[config.mk]
export PLATFORM = asap7
export DESIGN_NAME = mio_data_bridge
export DESIGN_NICKNAME = d
export VERILOG_FILES = /design/src/rtl/mio_pkg.sv /design/src/rtl/mio_periph_regs.sv /design/src/rtl/mio_data_bridge.sv
export SDC_FILE = /design/constraint.sdc
export NUM_CORES = 1
export LEC_CHECK = 0
export BUFFER_PORTS_ARGS = -buffer_cell BUFx2_ASAP7_75t_R
export CORE_ASPECT_RATIO = 1.25
export CORE_UTILIZATION = 50
export CORNER = WC
export CTS_CLUSTER_DIAMETER = 10
export DETAILED_ROUTE_END_ITERATION = 6
export PLACE_DENSITY = 0.78
export SYNTH_ARGS = -nofsm -noshare
export SYNTH_HDL_FRONTEND = slang
export SYNTH_SLANG_ARGS = --single-unit
[constraint.sdc]
# times in ps, capacitances in fF
create_clock -name clk -period 596 [get_ports clk]
set_clock_uncertainty 5 [all_clocks]
set_input_delay 0 -clock clk [delete_from_list [all_inputs] [get_ports clk]]
set_output_delay 0 -clock clk [all_outputs]
set_load 5 [all_outputs]
[src/rtl/mio_pkg.sv]
// Shared definitions for the CPU data-side bridge: address map codes,
// peripheral selects and the bridge FSM state type.
package mio_pkg;

    localparam logic [3:0] REG_RAM    = 4'h0;
    localparam logic [3:0] REG_GPIO   = 4'hE;
    localparam logic [3:0] REG_PERIPH = 4'hF;

    localparam logic [1:0] OFF_SW  = 2'd0;
    localparam logic [1:0] OFF_CNT = 2'd1;

    localparam logic [31:0] UNMAPPED_DATA_DEFAULT = 32'hDEAD_BEEF;

    typedef enum logic [1:0] {
        ST_IDLE,
        ST_RAM_WAIT,
        ST_RESP
    } mio_state_e;

    typedef enum logic [1:0] {
        SEL_NONE,
        SEL_GPIO,
        SEL_SW,
        SEL_CNT
    } periph_sel_e;

endpackage

[src/rtl/mio_periph_regs.sv]
// On-chip peripheral registers behind the bridge: GPIO output, synchronised
// switch inputs and a free-running 32-bit cycle counter.
module mio_periph_regs
    import mio_pkg::*;
(
    input  logic        clk,
    input  logic        rst,
    input  logic        wr_i,
    input  periph_sel_e sel_i,
    input  logic [31:0] wdata_i,
    input  logic [15:0] sw_in_i,
    output logic [31:0] rdata_o,
    output logic [31:0] gpio_o
);

    logic [31:0] gpio_q;
    logic [31:0] cnt_q;
    logic [31:0] cnt_d;
    logic [15:0] sw_meta_q;
    logic [15:0] sw_sync_q;

    always_comb begin
        cnt_d = cnt_q + 32'd1;
        if (wr_i && sel_i == SEL_CNT) begin
            cnt_d = wdata_i;
        end
    end

    always_ff @(posedge clk or negedge rst) begin
        if (!rst) begin
            gpio_q    <= '0;
            cnt_q     <= '0;
            sw_meta_q <= '0;
            sw_sync_q <= '0;
        end else begin
            if (wr_i && sel_i == SEL_GPIO) begin
                gpio_q <= wdata_i;
            end
            cnt_q     <= cnt_d;
            sw_meta_q <= sw_in_i;
            sw_sync_q <= sw_meta_q;
        end
    end

    // Counter reads report the count as it stands after the acceptance edge.
    always_comb begin
        rdata_o = '0;
        case (sel_i)
            SEL_GPIO: rdata_o = gpio_q;
            SEL_SW:   rdata_o = {16'h0000, sw_sync_q};
            SEL_CNT:  rdata_o = cnt_q + 32'd1;
            default:  rdata_o = '0;
        endcase
    end

    assign gpio_o = gpio_q;

endmodule

[src/rtl/mio_data_bridge.sv]
// MEM-stage data bridge: decodes CPU data requests onto the data RAM or the
// peripheral registers and returns read data with a one-cycle ready pulse.
module mio_data_bridge
    import mio_pkg::*;
#(
    parameter int          RAM_AW        = 10,
    parameter int          RAM_LATENCY   = 1,
    parameter logic [31:0] UNMAPPED_DATA = UNMAPPED_DATA_DEFAULT
) (
    input  logic              clk,
    input  logic              rst,
    input  logic              cpu_mio,
    input  logic              cpu_we,
    input  logic [31:0]       cpu_addr,
    input  logic [31:0]       cpu_wdata,
    output logic [31:0]       cpu_rdata,
    output logic              mio_ready,
    output logic              ram_en,
    output logic              ram_we,
    output logic [RAM_AW-1:0] ram_addr,
    output logic [31:0]       ram_wdata,
    input  logic [31:0]       ram_rdata,
    input  logic [15:0]       sw_in,
    output logic [31:0]       gpio_out,
    output logic              bus_err
);

    localparam logic [1:0] WAIT_INIT = 2'(RAM_LATENCY);

    mio_state_e        state_q;
    logic [1:0]        wait_q;
    logic [31:0]       rdata_q;
    logic              mio_ready_q;
    logic              ram_en_q;
    logic              ram_we_q;
    logic [RAM_AW-1:0] ram_addr_q;
    logic [31:0]       ram_wdata_q;
    logic              bus_err_q;

    logic [3:0]  region;
    logic [1:0]  offset;
    periph_sel_e sel;
    logic        is_ram;
    logic        unmapped;
    logic        accept;
    logic        periph_wr;
    logic [31:0] periph_rdata;
    logic        unused_addr_bits;

    assign region           = cpu_addr[31:28];
    assign offset           = cpu_addr[3:2];
    assign unused_addr_bits = ^{cpu_addr[27:RAM_AW+2], cpu_addr[1:0]};

    always_comb begin
        sel = SEL_NONE;
        if (region == REG_GPIO) begin
            sel = SEL_GPIO;
        end else if (region == REG_PERIPH && offset == OFF_SW) begin
            sel = SEL_SW;
        end else if (region == REG_PERIPH && offset == OFF_CNT) begin
            sel = SEL_CNT;
        end
    end

    assign is_ram   = (region == REG_RAM);
    assign unmapped = !is_ram && (sel == SEL_NONE);

    // The CPU still holds cpu_mio during the ready cycle, so that cycle must not re-accept.
    assign accept    = (state_q == ST_IDLE) && cpu_mio && !mio_ready_q;
    assign periph_wr = accept && cpu_we;

    mio_periph_regs u_periph (
        .clk     (clk),
        .rst     (rst),
        .wr_i    (periph_wr),
        .sel_i   (sel),
        .wdata_i (cpu_wdata),
        .sw_in_i (sw_in),
        .rdata_o (periph_rdata),
        .gpio_o  (gpio_out)
    );

    always_ff @(posedge clk or negedge rst) begin
        if (!rst) begin
            state_q     <= ST_IDLE;
            wait_q      <= '0;
            rdata_q     <= '0;
            mio_ready_q <= 1'b0;
            ram_en_q    <= 1'b0;
            ram_we_q    <= 1'b0;
            ram_addr_q  <= '0;
            ram_wdata_q <= '0;
            bus_err_q   <= 1'b0;
        end else begin
            mio_ready_q <= 1'b0;
            ram_en_q    <= 1'b0;
            ram_we_q    <= 1'b0;
            case (state_q)
                ST_IDLE: begin
                    if (accept) begin
                        if (is_ram) begin
                            ram_en_q   <= 1'b1;
                            ram_addr_q <= cpu_addr[RAM_AW+1:2];
                            if (cpu_we) begin
                                ram_we_q    <= 1'b1;
                                ram_wdata_q <= cpu_wdata;
                                state_q     <= ST_RESP;
                            end else begin
                                wait_q  <= WAIT_INIT;
                                state_q <= ST_RAM_WAIT;
                            end
                        end else begin
                            if (unmapped) begin
                                bus_err_q <= 1'b1;
                            end
                            if (!cpu_we) begin
                                rdata_q <= unmapped ? UNMAPPED_DATA : periph_rdata;
                            end
                            state_q <= ST_RESP;
                        end
                    end
                end
                ST_RAM_WAIT: begin
                    wait_q <= wait_q - 2'd1;
                    if (wait_q == 2'd1) begin
                        rdata_q <= ram_rdata;
                        state_q <= ST_RESP;
                    end
                end
                ST_RESP: begin
                    mio_ready_q <= 1'b1;
                    state_q     <= ST_IDLE;
                end
                default: state_q <= ST_IDLE;
            endcase
        end
    end

    assign cpu_rdata = rdata_q;
    assign mio_ready = mio_ready_q;
    assign ram_en    = ram_en_q;
    assign ram_we    = ram_we_q;
    assign ram_addr  = ram_addr_q;
    assign ram_wdata = ram_wdata_q;
    assign bus_err   = bus_err_q;

endmodule

==> impl_metrics.csv, run 1 <==
group,metric,value,unit
status,result_of_the_run,"finished, final reports clean",
floorplanning,rows,66,
cts,numClockSinks,178,
grt,gr-usage-m4,4.75,%
synthesis,synth.top_cell.area_share,52.1,%
power,p_leak,1950,nW
floorplanning,die_area,328,um2
cts,root_buffer,"BUFx4_ASAP7_75t_R",
min_path,timing.hold.worst_path_depth,7,
floorplanning,die_h,20.0,um
timing,rsz0062_at_grt,"no",
min_path,hold_path.class,"in2reg",
grt,via_count_of_the_first_global_routing_pass,10400,
synthesis,ys_seq_area_share,52.1,%
worst_setup_path,worst-endpoint-arrival,663,ps
timing,tightestPinTransition,238,ps
min_path,hold_path_end,"cpu_rdata[3]",
timing,fmax,1750,MHz
drt,wirelength_m2,1150,um
cells_and_area,antenna_cells,0,
drt,detail-route-antenna-nets,0,
cells_and_area,final_design_area_excluding_fillers,189,um2
worst_setup_path,reg2reg_depth,8,
cts,clk_pin_slew_worst_paths,29,ps
cells_and_area,post_layout_nonfiller_instances,1803,
synthesis,mapped_cells,878,
floorplanning,floorplan.io_pins,226,
grt,grt_overflow_total,0,
worst_setup_path,critical_path.startpoint_type,"flop",
timing,setup_tns,0,ps
floorplanning,dieWidth,16.4,um
cells_and_area,area_growth_syn_to_layout,46.3,%
cts,cts.path.max_buffers,2,
worst_setup_path,r2r_start,"state_q[0]",
place,routabilityCongestion,0.602,
grt,grt_start_max_net_pins,94,
worst_setup_path,crit_required,687,ps
place,buffer_ports.inserted,207,
worst_setup_path,worst_r2r_endpoint,"u_periph.cnt_q[4]",
timing,timing.final.ws_setup,24.0,ps
job,drv_cap,0,
worst_setup_path,top_fanout_value_on_the_critical_path,21,
cts,worst_skew_pair.late_latency,129,ps
cts,tritoncts,"built",
drt,dr_wl_m3,1940,um
place,placed_cell_area,154,um2
drt,finalWirelength,3830,um
timing,final.period_utilization,96.0,%
timing,timing.max_slew.rel_slack,25.5,%
synthesis,yosys.area.top_type,"DFFASRHQNx1_ASAP7_75t_R",
synthesis,postSynth.topFlopCell,"DFFASRHQNx1_ASAP7_75t_R",
floorplanning,floorplan.initialDensity,50.7,%
synthesis,fraction_of_registers_with_async_set_reset,100,%
synthesis,ys_top_cells_by_area,"DFFASRHQNx1_ASAP7_75t_R, AO21x1_ASAP7_75t_R, INVx1_ASAP7_75t_R",
min_path,holdCritStartpoint,"ram_rdata[3]",
power,power_density,5250,nW/um2
place,placedCellCount,1364,
floorplanning,floorplan.core_area,255,um2
timing,setup_violation_total_in_the_final_timing_report,0,
grt,groute.layer.m2.usage,29.3,%
power,vdd_ir_drop_max,2.36,mV
place,dp_worst_setup_slack,71.8,ps
drt,drt_iter0_markers,336,
synthesis,post_synth_design_cell_area,129,um2
cts,h-tree-depth,4,
grt,global_route.usage.m3,26.4,%
drt,routed_wirelength_normalized_by_instance_count,2.13,um
worst_setup_path,timing.critical_path.to_type,"flop",
synthesis,yosys_warnings,1,
timing,hold_violations,0,
grt,grt_usage,13.0,%
drt,detailroute.via_count,12100,
grt,grt_pass1_wl,5450,um
drt,detail_route.first_pass.iterations,4,
cells_and_area,drive_gt1_share,46.8,%
timing,report.final.slew_viol_count,0,
drt,route.m4.wl,613,um
worst_setup_path,setup.reg_to_reg.worst_slack,24,ps
timing,finalCriticalPeriod,572,ps
synthesis,yosys_register_bits,178,
cells_and_area,nets,1774,
grt,gr-max-usage-layer,"M2",
synthesis,syn_area_per_cell,0.147,um2
place,hpwl,2300,um
cts,cts_made_buffers,17,
worst_setup_path,worstSetupPathType,"reg2reg",
synthesis,post_synth_num_cell_types,38,
drt,post-route-drc-count,0,
drt,avgViaCountPerCell,6.69,
layer usage:
layer	part of all wire, %	vias up
M1	-	4335
M2	30	6384
M3	51	1201
M4	16	142
M5	3.3	0
M6	0	0
M7	0	-
worst max-delay path by stage:
stage / cells after the start / from / end
final: 8 / state_q[0] / u_periph.cnt_q[4]
after global placement: 6 / u_periph.cnt_q[1] / cpu_rdata[31]
after global routing: 8 / state_q[0] / u_periph.cnt_q[4]
after floorplan: 7 / u_periph.cnt_q[1] / cpu_rdata[31]
after CTS: 8 / state_q[0] / u_periph.cnt_q[4]
after detailed placement: 6 / u_periph.cnt_q[1] / cpu_rdata[31]
synth_stat cells (3+ instances only):
library cell / number
DFFASRHQNx1_ASAP7_75t_R: 178
OA22x2_ASAP7_75t_R: 3
AO21x1_ASAP7_75t_R: 104
AND4x1_ASAP7_75t_R: 4
AO22x1_ASAP7_75t_R: 8
XNOR2x2_ASAP7_75t_R: 8
NAND2x1_ASAP7_75t_R: 18
AND2x2_ASAP7_75t_R: 25
OAI22x1_ASAP7_75t_R: 5
OA21x2_ASAP7_75t_R: 32
AO211x2_ASAP7_75t_R: 3
AND3x1_ASAP7_75t_R: 64
OR3x1_ASAP7_75t_R: 34
OA31x2_ASAP7_75t_R: 7
AOI22x1_ASAP7_75t_R: 3
NOR2x1_ASAP7_75t_R: 44
BUFx2_ASAP7_75t_R: 51
OR2x2_ASAP7_75t_R: 10
INVx1_ASAP7_75t_R: 152
AOI211x1_ASAP7_75t_R: 7
OAI21x1_ASAP7_75t_R: 32
AOI221x1_ASAP7_75t_R: 4
OA211x2_ASAP7_75t_R: 14
AO221x1_ASAP7_75t_R: 3
AO32x1_ASAP7_75t_R: 4
AOI21x1_ASAP7_75t_R: 6
OR4x1_ASAP7_75t_R: 25
XOR2x2_ASAP7_75t_R: 4
OA222x2_ASAP7_75t_R: 3
AND5x1_ASAP7_75t_R: 3
OR5x1_ASAP7_75t_R: 9
stage by stage:
stage / power, mW / hold WS, ps / util (%)
after detailed placement: 0.713 / 1.89 / 60.5
final: 0.995 / 2.10 / 74.3
after global routing: 1.02 / -0.183 / 74.3
after global placement: 0.709 / 1.86 / 60.5
after floorplan: 0.620 / -33.2 / -
after CTS: 0.973 / -85.2 / 70.6
state kept, by name, indices dropped and copies added (netlist names), 10 cells and up:
register and flops:
cpu_rdata 32, u_periph.sw_meta_q 16, ram_wdata 32, u_periph.sw_sync_q 16
u_periph.cnt_q 32, ram_addr 10, u_periph.gpio_o 32
power breakdown:
group | switching, mW | internal [mW] | leakage, nW
logic | 0.224 | 0.176 | 1420
registers | 0.0452 | 0.325 | 434
clock network | 0.111 | 0.112 | 97.1
cells by family (layout without fill, tap and decap cells):
group                  Yosys count  count (layout)  share of synthesized area (%)
AO/OA/AOI/OAI                  239             239                           20.9
XOR/XNOR                        12              12                           1.49
buffers and inverters          208             824                           8.42
flip-flops                     178             178                           52.1
other                            1             178                         0.0338
AND/OR/NAND/NOR                240             240                           17.0
cell usage in the layout (no fill, tap or decap), drive strengths merged, types with 4 or more instances in the layout:
cell / count
OA21: 32
OR3: 34
XOR2: 4
AO21: 104
OAI21: 32
OA211: 14
NAND2: 18
AOI211: 7
AOI21: 6
AOI221: 4
OR5: 9
AO32: 4
OA31: 7
OR4: 25
DFFASRHQN: 178
NOR2: 44
INV: 164
OR2: 10
XNOR2: 8
AND3: 64
AND2: 25
BUF: 658
TIEHI: 178
OAI22: 5
AND4: 4
AO22: 8
critical path, stage by stage, from the launching register on:
cell and delay [ps]:
DFFASRHQNx1_ASAP7_75t_R 136, AND4x1_ASAP7_75t_R 68, AND2x2_ASAP7_75t_R 67, AND2x2_ASAP7_75t_R 100, BUFx3_ASAP7_75t_R 68, NAND2x1_ASAP7_75t_R 17, BUFx2_ASAP7_75t_R 32, OAI21x1_ASAP7_75t_R 11
BUFx2_ASAP7_75t_R 30
final cells by class:
type / instances / area (um2)
flip-flops and latches: 178 / 67.5
well taps: 132 / 3.85
tie cells: 178 / 7.79
clock buffers: 19 / 3.75
multi-input cells: 491 / 51.0
fillers: 1060 / 65.7
repair buffers: 639 / 47.2
inverters: 153 / 6.71
clock inverters: 13 / 1.63
what timing repair did:
item | in CTS | in global routing
hold buffers | 280 | 127
hold endpoints to repair | 252 | 41
setup buffers | 0 | 0
Note: power is estimated with default switching activity, not from simulation.
==> run 2: changes to the inputs <==
CTS_CLUSTER_SIZE = 14   (was default)
clock period = 629 ps   (was 596 ps; I/O delays follow)
==> run 2 against run 1 <==
  * Register-to-register slack gained 20 ps
  * Core utilization up 0.25 points
  * First-iteration DRC count is 32% lower
  * Critical path depth grew 2
  * Via count increased by 0.72%
  * Critical path type unchanged
  * Sequential power shrank 5%
  * Die area is the same
  * Largest cell class unchanged
  * Total power is 4.4% lower
  * Combinational power is 5% lower
  * Worst hold slack gained 2.6 ps
  * Sequential share of layout area is 0.12 points lower
==> impl_metrics.csv, run 2 (same netlist as run 1, synthesis figures left out) <==
group,metric,value,unit
drt,finalWirelength,3950,um
cts,cts_made_buffers,17,
place,routabilityCongestion,0.595,
power,vdd_ir_drop_max,1.95,mV
place,placedCellCount,1361,
cts,root_buffer,"BUFx4_ASAP7_75t_R",
power,tot_pwr,951,uW
cells_and_area,final_design_area_excluding_fillers,190,um2
timing,timing.max_slew.rel_slack,22.3,%
grt,grt_usage,13.3,%
cts,numClockSinks,178,
worst_setup_path,reg2reg_depth,10,
floorplanning,die_area,328,um2
min_path,hold_path_end,"cpu_rdata[22]",
worst_setup_path,top_fanout_value_on_the_critical_path,45,
timing,report.final.slew_viol_count,0,
floorplanning,floorplan.core_area,255,um2
timing,tightestPinTransition,249,ps
cts,clk_pin_slew_worst_paths,26,ps
floorplanning,die_h,20.0,um
timing,final.period_utilization,92.9,%
min_path,hold_path.class,"in2reg",
timing,hold_violations,0,
floorplanning,floorplan.initialDensity,50.7,%
grt,grt_pass1_wl,5510,um
min_path,timing.hold.worst_path_depth,7,
floorplanning,dieWidth,16.4,um
timing,setup_violation_total_in_the_final_timing_report,0,
drt,detailroute.via_count,12100,
status,result_of_the_run,"finished, final reports clean",
cts,worst_skew_pair.late_latency,128,ps
min_path,holdCritStartpoint,"ram_rdata[22]",
cells_and_area,area_growth_syn_to_layout,46.8,%
power,p_leak,1960,nW
worst_setup_path,worst-endpoint-arrival,676,ps
drt,drt_iter0_markers,229,
cts,cts.path.max_buffers,2,
cts,h-tree-depth,4,
power,power_density,5000,nW/um2
cells_and_area,antenna_cells,0,
grt,via_count_of_the_first_global_routing_pass,10600,
floorplanning,rows,66,
timing,setup_tns,0,ps
worst_setup_path,setup.worst_path.start,"state_q[1]",
floorplanning,floorplan.io_pins,226,
drt,detail-route-antenna-nets,0,
cells_and_area,layout.cells.most_common,"BUFx2_ASAP7_75t_R",
worst_setup_path,worstSetupPathType,"reg2reg",
timing,finalCriticalPeriod,585,ps
worst_setup_path,crit_required,721,ps
cells_and_area,nets,1778,
drt,detail_route.first_pass.iterations,4,
worst_setup_path,timing.critical_path.to_type,"flop",
drt,routed_wirelength_normalized_by_instance_count,2.19,um
cells_and_area,drive_gt1_share,46.9,%
job,drv_cap,0,
place,hpwl,2290,um
timing,rsz0062_at_grt,"no",
worst_setup_path,setup.reg_to_reg.worst_slack,44,ps
worst_setup_path,r2r_start,"state_q[1]",
drt,avgViaCountPerCell,6.73,
cts,tritoncts,"built",
worst_setup_path,critical_path.startpoint_type,"flop",
place,buffer_ports.inserted,207,
grt,grt_start_max_net_pins,82,
timing,fmax,1710,MHz
cells_and_area,post_layout_nonfiller_instances,1806,
drt,post-route-drc-count,0,
grt,grt_overflow_total,0,
place,placed_cell_area,154,um2
cells_and_area,final_cell_mix,"BUFx2_ASAP7_75t_R, DFFASRHQNx1_ASAP7_75t_R, TIEHIx1_ASAP7_75t_R",
worst_setup_path,worst_r2r_endpoint,"ram_addr[4]",
==> run 2: worst max path at each step <==
stage / end / slack (ps) / depth (start not counted)
detailed placement: u_periph.cnt_q[4] / 82 / 6
CTS: u_periph.cnt_q[4] / 25 / 8
finish: ram_addr[4] / 44 / 10
floorplan: cpu_rdata[31] / 121 / 7
global placement: u_periph.cnt_q[4] / 85 / 6
global route: u_periph.cnt_q[4] / 30 / 8
==> run 2: final cells by class <==
cell class | instances | area, um2
Clock buffer | 20 | 3.98
Clock inverter | 11 | 1.72
Fill cell | 1067 | 65.0
Inverter | 153 | 6.71
Multi-Input combinational cell | 491 | 51.0
Sequential cell | 178 | 67.5
Tap cell | 132 | 3.85
Tie cell | 178 | 7.79
Timing Repair Buffer | 643 | 47.5
==> run 2: stage by stage <==
step                hold WS (ps)  setup WS, ps  util [%]
global placement            1.83          84.9      60.4
finish                      4.66          44.4      74.5
CTS                        -85.7          25.2      70.6
global route               0.918          30.5      74.5
floorplan                  -33.2           121         -
detailed placement          1.89          81.9      60.4
==> run 2: power breakdown <==
part           leakage, nW  total, mW  switching (mW)  internal, mW
clock network          101      0.217           0.105         0.112
registers              434      0.352          0.0436         0.308
logic                 1420      0.382           0.214         0.167
==> run 2: routing by layer <==
layer  vias up  GRT usage, %  part of all wire [%]  wire (um)
M1        4342             -                     -          -
M2        6398          29.3                    28       1110
M3        1239          27.8                    52       2060
M4         170          4.43                    16        639
M5           0          3.65                   3.7        146
M6           0             0                     0          0
M7           -             0                     0          0
==> run 2: worst max-delay path, cell delays in order, from the launching register on <==
cell                     delay (ps)
DFFASRHQNx1_ASAP7_75t_R          84
BUFx3_ASAP7_75t_R                40
BUFx6f_ASAP7_75t_R               30
NAND2x1_ASAP7_75t_R              15
OR3x1_ASAP7_75t_R                93
INVx2_ASAP7_75t_R                29
BUFx3_ASAP7_75t_R                99
AND2x2_ASAP7_75t_R               61
BUFx2_ASAP7_75t_R                29
AO21x1_ASAP7_75t_R               27
BUFx2_ASAP7_75t_R                30
==> run 2: what timing repair did <==
action,4_1_cts,5_1_grt
endpoints found under the setup margin,0,1
setup buffers,0,3
hold buffers,280,131
endpoints found under the hold margin,240,44
